File: src/rtl/bit_scan_iter_if.sv
// Handshake bundle for bit_scan_iter: vector input channel and beat output channel.
interface bit_scan_iter_if #(
    parameter int NUM_BITS = 32
);
    localparam int POS_W = $clog2(NUM_BITS);

    logic                in_valid;
    logic                in_ready;
    logic [NUM_BITS-1:0] in_vec;
    logic                in_mode;
    logic                out_valid;
    logic                out_ready;
    logic [POS_W-1:0]    out_pos;
    logic [POS_W:0]      out_idx;
    logic                out_last;
    logic                out_none;

    // Producer/consumer side (testbench or upstream logic)
    modport master (
        output in_valid, in_vec, in_mode, out_ready,
        input  in_ready, out_valid, out_pos, out_idx, out_last, out_none
    );

    // Scanner side
    modport slave (
        input  in_valid, in_vec, in_mode, out_ready,
        output in_ready, out_valid, out_pos, out_idx, out_last, out_none
    );
endinterface

File: src/rtl/bit_scan_iter.sv
// Sequential set-bit scanner: captures a vector, then emits the index of each
// set bit one beat at a time, lowest-first (mode 0) or highest-first (mode 1).
module bit_scan_iter #(
    parameter int NUM_BITS = 32
) (
    input  logic           clk,
    input  logic           rst,
    bit_scan_iter_if.slave bus
);
    localparam int POS_W = $clog2(NUM_BITS);

    typedef enum logic {
        IDLE,
        SCAN
    } state_t;

    state_t              r_state;
    logic [NUM_BITS-1:0] r_residue;
    logic                r_mode;
    logic [POS_W:0]      r_idx;
    logic                r_none;

    logic [NUM_BITS-1:0] w_iso;
    logic [POS_W-1:0]    w_lo_pos;
    logic [POS_W-1:0]    w_hi_pos;
    logic [POS_W-1:0]    w_pos;
    logic                w_last;
    logic                w_scan;

    // Isolate the lowest set bit of the residue and encode its index.
    always_comb begin
        w_iso    = r_residue & ~(r_residue - NUM_BITS'(1));
        w_lo_pos = '0;
        for (int i = 0; i < NUM_BITS; i++) begin
            if (w_iso[i]) begin
                w_lo_pos = w_lo_pos | POS_W'(i);
            end
        end
    end

    // Encode the index of the highest set bit; later iterations override earlier ones.
    always_comb begin
        w_hi_pos = '0;
        for (int i = 0; i < NUM_BITS; i++) begin
            if (r_residue[i]) begin
                w_hi_pos = POS_W'(i);
            end
        end
    end

    // Select the current beat and detect the final beat (at most one bit left).
    always_comb begin
        w_pos  = r_mode ? w_hi_pos : w_lo_pos;
        w_last = ((r_residue & (r_residue - NUM_BITS'(1))) == '0);
        w_scan = (r_state == SCAN);
    end

    // Outputs decode registered state only; gated to zero outside SCAN.
    always_comb begin
        bus.in_ready  = (r_state == IDLE) && !rst;
        bus.out_valid = w_scan;
        bus.out_pos   = w_scan ? w_pos : '0;
        bus.out_idx   = w_scan ? r_idx : '0;
        bus.out_last  = w_scan && w_last;
        bus.out_none  = w_scan && r_none;
    end

    // Capture/scan state machine: IDLE accepts a vector, SCAN retires one set bit per handshake.
    always_ff @(posedge clk or posedge rst) begin
        if (rst) begin
            r_state   <= IDLE;
            r_residue <= '0;
            r_mode    <= 1'b0;
            r_idx     <= '0;
            r_none    <= 1'b0;
        end else begin
            // NOTE: non-blocking updates here so every branch reads the pre-edge residue/index.
            case (r_state)
                IDLE: begin
                    if (bus.in_valid) begin
                        r_residue <= bus.in_vec;
                        r_mode    <= bus.in_mode;
                        r_idx     <= '0;
                        r_none    <= (bus.in_vec == '0);
                        r_state   <= SCAN;
                    end
                end
                SCAN: begin
                    if (bus.out_ready) begin
                        r_residue[w_pos] <= 1'b0;
                        r_idx            <= r_idx + {{POS_W{1'b0}}, 1'b1};
                        if (w_last) begin
                            r_state <= IDLE;
                        end
                    end
                end
                default: r_state <= IDLE;
            endcase
        end
    end
endmodule

File: src/flat_wrapper.sv
// flat-port wrapper written by rule: the top's interface ports become plain ports
module bit_scan_iter_flat 
#(
    parameter int NUM_BITS = 32
)
  (clk, rst, bus_in_valid, bus_in_vec, bus_in_mode, bus_out_ready, bus_in_ready, bus_out_valid, bus_out_pos, bus_out_idx, bus_out_last, bus_out_none);
  bit_scan_iter_if #(.NUM_BITS(NUM_BITS)) bus_i ();
  input  logic clk;
  input  logic rst;
  input wire logic [$bits(bus_i.in_valid)-1:0] bus_in_valid;
  input wire logic [$bits(bus_i.in_vec)-1:0] bus_in_vec;
  input wire logic [$bits(bus_i.in_mode)-1:0] bus_in_mode;
  input wire logic [$bits(bus_i.out_ready)-1:0] bus_out_ready;
  output wire logic [$bits(bus_i.in_ready)-1:0] bus_in_ready;
  output wire logic [$bits(bus_i.out_valid)-1:0] bus_out_valid;
  output wire logic [$bits(bus_i.out_pos)-1:0] bus_out_pos;
  output wire logic [$bits(bus_i.out_idx)-1:0] bus_out_idx;
  output wire logic [$bits(bus_i.out_last)-1:0] bus_out_last;
  output wire logic [$bits(bus_i.out_none)-1:0] bus_out_none;
  assign bus_i.in_valid = bus_in_valid;
  assign bus_i.in_vec = bus_in_vec;
  assign bus_i.in_mode = bus_in_mode;
  assign bus_i.out_ready = bus_out_ready;
  assign bus_in_ready = bus_i.in_ready;
  assign bus_out_valid = bus_i.out_valid;
  assign bus_out_pos = bus_i.out_pos;
  assign bus_out_idx = bus_i.out_idx;
  assign bus_out_last = bus_i.out_last;
  assign bus_out_none = bus_i.out_none;
  bit_scan_iter #(.NUM_BITS(NUM_BITS)) u_core (.clk(clk), .rst(rst), .bus(bus_i));
endmodule
File: config.mk
export PLATFORM = ihp-sg13g2
export DESIGN_NAME = bit_scan_iter_flat
export DESIGN_NICKNAME = d
export VERILOG_FILES = /design/src/rtl/bit_scan_iter_if.sv /design/src/rtl/bit_scan_iter.sv /design/src/flat_wrapper.sv
export SDC_FILE = /design/constraint.sdc
export NUM_CORES = 1
export LEC_CHECK = 0
export BUFFER_PORTS_ARGS = -buffer_cell sg13g2_buf_4
export CAP_MARGIN = 20
export CORE_MARGIN = 24
export CORE_UTILIZATION = 45
export CTS_CLUSTER_SIZE = 7
export DETAILED_ROUTE_END_ITERATION = 16
export GPL_TIMING_DRIVEN = 0
export PLACE_DENSITY = 0.64
export RECOVER_POWER = 50
export SLEW_MARGIN = 5
export SYNTH_ARGS = -nofsm -noshare
export SYNTH_HDL_FRONTEND = slang
export SYNTH_SLANG_ARGS = --single-unit
export TNS_END_PERCENT = 5
File: constraint.sdc
create_clock -name clk -period 4.63 [get_ports clk]
set_clock_uncertainty 0.05 [all_clocks]
set_input_delay 0.2315 -clock clk [delete_from_list [all_inputs] [get_ports clk]]
set_output_delay 0.2315 -clock clk [all_outputs]
set_load 0.01 [all_outputs]
==> qor.yml, run 1 <==
ios: 52
wl_metal2_um: 8480
tightest_slew_ps: 471
p_leak_nw: 441
critical-path-top-cell-by-count: "buf_1"
cpLargestDelayFamily: "simple AND/OR/NAND/NOR gates"
status: "finished, final reports clean"
min_path_type: "input pin to flop"
fmax_mhz: 331
metal4_length_um: 1290
final_util: 0.541
drt_iter0_markers: 328
cts_resized: 0
layout_min_cycle_time_ps: 3020
grt_pass1_wl_um: 27300
synth-seq-cells: 41
start_util: 0.463
grt-ovfl-total: 0
slew_violations: 0
die_h_um: 168
setup_tns_ps: 0
wl_um: 17600
num_rows: 31
core_area_um2: 14100
place_congestion: 0.529
firstDrtPassIters: 4
wire_per_inst_um: 30.1
required_ps: 4350
clock_sinks: 41
path_clk_slew_ps: 50
cp-start-kind: "flop"
yosysTopAreaCellShare: 0.309
nNetsFinal: 618
r2r_slack_ps: 1980
syn_nets: 527
synth_top_flop_cell: "dfrbpq_1"
grt_max_degree: 9
nFillCells: 862
synthMostInstantiatedCell: "nand2_1"
yosys.cell_types.count: 38
slowest_stage: "nor4_1"
cts_tree: "done"
clockBufferDepth: 2
hold_violations: 0
max-slew-margin-rel: 0.812
cts_max_level: 3
syn_inst: 490
dr_wl_metal3_um: 7800
critical_path.endpoint_type: "output pin"
via_count: 3899
dieArea_um2: 28300
taps: 0
drc: 0
irDropWorstVdd_v: 0.00347
grt_usage: 0.0853
avgSynthCellArea_um2: 13.3
via_per_inst: 6.65
fin_crit_sh: 0.653
drive_gt1_frac: 0.176
path_cells: "buf_8 > buf_1 > nor4_2 > nand4_1 > buf_4 > buf_1 > or2_1 > buf_1 > o21ai_1 > and4_1 > nand3_1 > nor4_1 > and2_1 > buf_4"
crit_type: "flop to output pin"
regArea_um2: 2010
die_x_um: 168
area_delta_synth_final_pct: 17.0
diodes: 0
drv_fanout: 0
synth_area_um2: 6510
first_global_vias: 4029
yosys_warnings: 1
critical_path_arrival_ps: 2740
rsz0062_at_grt: "false"
cts_inserted_buffers: 9
ant_nets: 0
cts_hold_buf: 0
cts-root-buf: "buf_4"
yosys-top-cells-count: "62 x nand2_1, 58 x o21ai_1, 45 x nor2_1"
post-cts-setup-buffers: 0
grt_antenna_before_repair: 0
ys_top_cells_by_area: "dfrbpq_1 31%, o21ai_1 8.1%, buf_8 7.2%, nand2_1 6.9%, nor2_1 5.0%"
multiInputGateArea_um2: 3570
yosysTopAreaCell: "dfrbpq_1"
cp_num_buf_inv: 6
io_buffers: 51
yosysSeqAreaShare: 0.309
cap_violations: 0
worstPathMaxFanout: 8
max_stage_delay_ps: 380
power_density_nw_per_um2: 324
setup_viol: 0
clock_latency_ps: 230
dp_hpwl_um: 14700
==> area by class of cell <==
| class | count | area share |
|---|---|---|
| multi-input combinational | 371 | 0.469 |
| sequential | 41 | 0.264 |
| timing repair buffer | 80 | 0.123 |
| buffer | 52 | 0.103 |
| inverter | 26 | 0.0186 |
| clock buffer | 9 | 0.0172 |
| clock inverter | 7 | 0.00500 |
==> kinds of logic (layout without fill, tap and decap cells) <==
group	count (synthesis)	count (layout)	share of synthesized area
xor+xnor	5	5	0.0112
flops	41	41	0.309
buf+inv	78	174	0.142
simple gates	242	242	0.342
compound gates	124	124	0.196
==> tightest hold or removal path: cells and delay by family <==
family	cells	cell delay (ps)
and+or+nand+nor	1	40
AOI/OAI and AO/OA	1	40
buffers and inverters	1	60
==> through the flow <==
stage / instance area [um^2] / worst slack, ps / std cells / total power [mW] / hold WS (ps)
2_1_floorplan: 6510 / 2740 / 490 / 1.82 / 240
3_3_place_gp: 7250 / 2130 / 541 / 2.23 / 266
3_5_place_dp: 7460 / 1920 / 570 / 2.28 / 261
4_1_cts: 7630 / 1660 / 586 / 2.44 / 105
5_1_grt: 7610 / 1410 / 586 / 2.63 / 89.1
6_report: 7610 / 1610 / 586 / 2.47 / 114
==> routing by layer <==
layer	global-route usage	share of wire
Metal2	0.211	0.48
Metal3	0.134	0.44
Metal4	0.00506	0.073
Metal5	0	0.0020
==> state kept, by name, summed over array words and instances (netlist names) <==
signal,cells
u_core.r_mode,1
u_core.bus.out_valid,1
u_core.r_residue,32
u_core.r_none,1
u_core.r_idx,6
==> layout by cell type (no fill, tap or decap), types with 3 or more instances in the layout <==
cell	Yosys	layout
buf_1	23	54
nand3_1	14	14
or2_2	3	3
or2_1	9	9
a21oi_1	28	28
nor3_1	30	30
inv_1	26	33
nor2b_1	11	11
buf_8	20	20
xor2_1	4	4
buf_4	4	61
and2_1	14	14
a221oi_1	17	17
nand2_1	62	62
a22oi_1	11	11
nand2b_1	7	7
buf_2	3	3
nor2_1	45	45
o21ai_1	58	58
a21o_1	10	10
nor4_2	7	7
or4_1	4	4
nor3_2	3	3
dfrbpq_1	41	41
nor4_1	12	12
nand4_1	10	10
==> where the power goes <==
part / switching (mW) / total [mW] / internal (mW)
Clock: 0.0873 / 0.164 / 0.0760
Sequential: 0.0625 / 0.746 / 0.684
Combinational: 0.884 / 1.56 / 0.676
==> worst paths after layout <==
check                                                     start                               end  depth (start not counted)
min in group asynchronous                                   rst  u_core.r_residue[31]$_DFFE_PP0P_                          3
worst min register to register        u_core.r_none$_DFFE_PP0P_         u_core.r_none$_DFFE_PP0P_                          1
max in group asynchronous                                   rst       u_core.r_idx[3]$_DFFE_PP0P_                          4
worst min-delay path                                bus_in_mode         u_core.r_mode$_DFFE_PP0P_                          3
worst max-delay path            u_core.r_residue[6]$_DFFE_PP0P_                      bus_out_last                         14
worst max register to register  u_core.r_residue[6]$_DFFE_PP0P_  u_core.r_residue[26]$_DFFE_PP0P_                         13
No activity file was read; power rests on OpenSTA's default activity.
==> inputs of run 2 (changes only) <==
- PLACE_DENSITY: 0.64 -> 0.66
- clock period: 4.63 -> 2.7 ns (I/O delays scaled with it)
==> qor.yml, run 2 (same netlist as run 1, synthesis figures left out) <==
nNetsFinal: 631
grt-ovfl-total: 0
critical_path_arrival_ps: 2380
clock_sinks: 41
final_cell_mix: "62 x buf_1, 62 x nand2_1, 58 x o21ai_1, 56 x buf_4, 45 x nor2_1"
drv_fanout: 0
taps: 0
grt_antenna_before_repair: 0
hold_slack_ps: 17.2
ant_nets: 0
regArea_um2: 2010
drive_gt1_frac: 0.170
final_util: 0.552
status: "finished, final reports clean"
critical_path.endpoint_type: "output pin"
dpl_worst_slack_ps: 120
grt_usage: 0.0834
die_h_um: 168
clock_latency_ps: 230
regMostFlops: "u_core.r_residue"
die_x_um: 168
cts_tree: "done"
cap_violations: 0
dp_hpwl_um: 14300
num_rows: 31
start_util: 0.463
ios: 52
wl_um: 17400
area_delta_synth_final_pct: 19.2
tightest_slew_ps: 415
setup_viol: 0
cts_max_level: 3
irDropWorstVdd_v: 0.00943
drt_iter0_markers: 301
min_path_type: "input pin to flop"
place_congestion: 0.509
firstDrtPassIters: 4
max-slew-margin-rel: 0.834
largest_register_ffs: 32
dr_wl_metal3_um: 7930
cts_inserted_buffers: 9
cts-root-buf: "buf_4"
metal4_length_um: 1310
hold_violations: 0
p_leak_nw: 434
cp-start-kind: "flop"
multiInputGateArea_um2: 3600
required_ps: 2520
drc: 0
power_density_nw_per_um2: 551
fin_crit_sh: 0.949
grt_max_degree: 9
crit_type: "flop to output pin"
layout_min_cycle_time_ps: 2560
first_global_vias: 4023
worstPathMaxFanout: 8
io_buffers: 51
path_clk_slew_ps: 50
diodes: 0
nFillCells: 842
via_per_inst: 6.74
wire_per_inst_um: 29.1
setup_ws_ps: 138
wl_metal2_um: 8130
dieArea_um2: 28300
fmax_mhz: 390
slew_violations: 0
top_regs: "u_core.r_residue x32, u_core.r_idx x6"
grt_pass1_wl_um: 26700
clockBufferDepth: 2
via_count: 4038
core_area_um2: 14100
-- run 2: changes by cell type in the layout (fill, tap and decap cells not counted), moves of 3 or more --
cell | before | now
dlygate4sd2_1 | 2 | 7
dlygate4sd3_1 | 0 | 3
buf_4 | 61 | 56
buf_1 | 54 | 62
-- run 2: metrics by stage --
step / std cells / total power, mW / cell area (um^2) / setup TNS, ps
final: 599 / 4.28 / 7760 / 0
after global routing: 599 / 4.56 / 7760 / -53.3
after CTS: 586 / 4.19 / 7640 / 0
after detailed placement: 570 / 3.90 / 7460 / 0
after global placement: 541 / 3.82 / 7250 / 0
after floorplan: 490 / 3.13 / 6510 / 0
-- run 2: what timing repair did --
item | CTS | global route
setup buffers | 0 | 10
pin swaps | 0 | 5
endpoints found under the setup margin | 1 | 1
hold endpoints to repair | 0 | 3
hold buffers | 0 | 3
gates resized for setup | 1 | 2
-- run 2: path summary, 6_finish.rpt --
check                                                      from                               end  slack (ps)  depth (start not counted)
worst max register to register  u_core.r_residue[6]$_DFFE_PP0P_  u_core.r_residue[10]$_DFFE_PP0P_         270                         13
worst max-delay path            u_core.r_residue[6]$_DFFE_PP0P_                      bus_out_last         140                         15
worst min register to register        u_core.r_none$_DFFE_PP0P_         u_core.r_none$_DFFE_PP0P_         280                          1
min in group asynchronous                                   rst  u_core.r_residue[31]$_DFFE_PP0P_         500                          4
max in group asynchronous                                   rst  u_core.r_residue[10]$_DFFE_PP0P_        1700                          5
worst min-delay path                             bus_in_vec[22]  u_core.r_residue[22]$_DFFE_PP0P_          20                          3
-- run 2: power breakdown --
| group | switching, mW | internal, mW |
|---|---|---|
| logic | 1.53 | 1.19 |
| registers | 0.102 | 1.17 |
| clock network | 0.147 | 0.130 |
| total | 1.78 | 2.49 |
-- run 2: critical path, stage by stage (launching register included) --
cell	delay, ps
dfrbpq_1	190
buf_8	80
buf_1	140
nor4_2	230
nand4_1	190
buf_4	120
buf_2	120
or2_1	110
buf_1	110
o21ai_1	100
and4_1	180
nand3_1	100
nor4_2	140
buf_2	130
and2_1	100
buf_4	90
-- run 2: final cells by class --
class	instances	area share
Inverter	26	0.0182
Multi-Input combinational cell	371	0.463
Clock inverter	7	0.00491
Clock buffer	9	0.0168
Buffer	52	0.101
Sequential cell	41	0.259
Timing Repair Buffer	93	0.137
-- run 2: per-layer routing --
layer	track usage	share of wire	vias up
Metal1	-	-	1958
Metal2	0.201	0.47	1879
Metal3	0.135	0.45	192
Metal4	0.00601	0.075	9
Metal5	0	0.0038	-
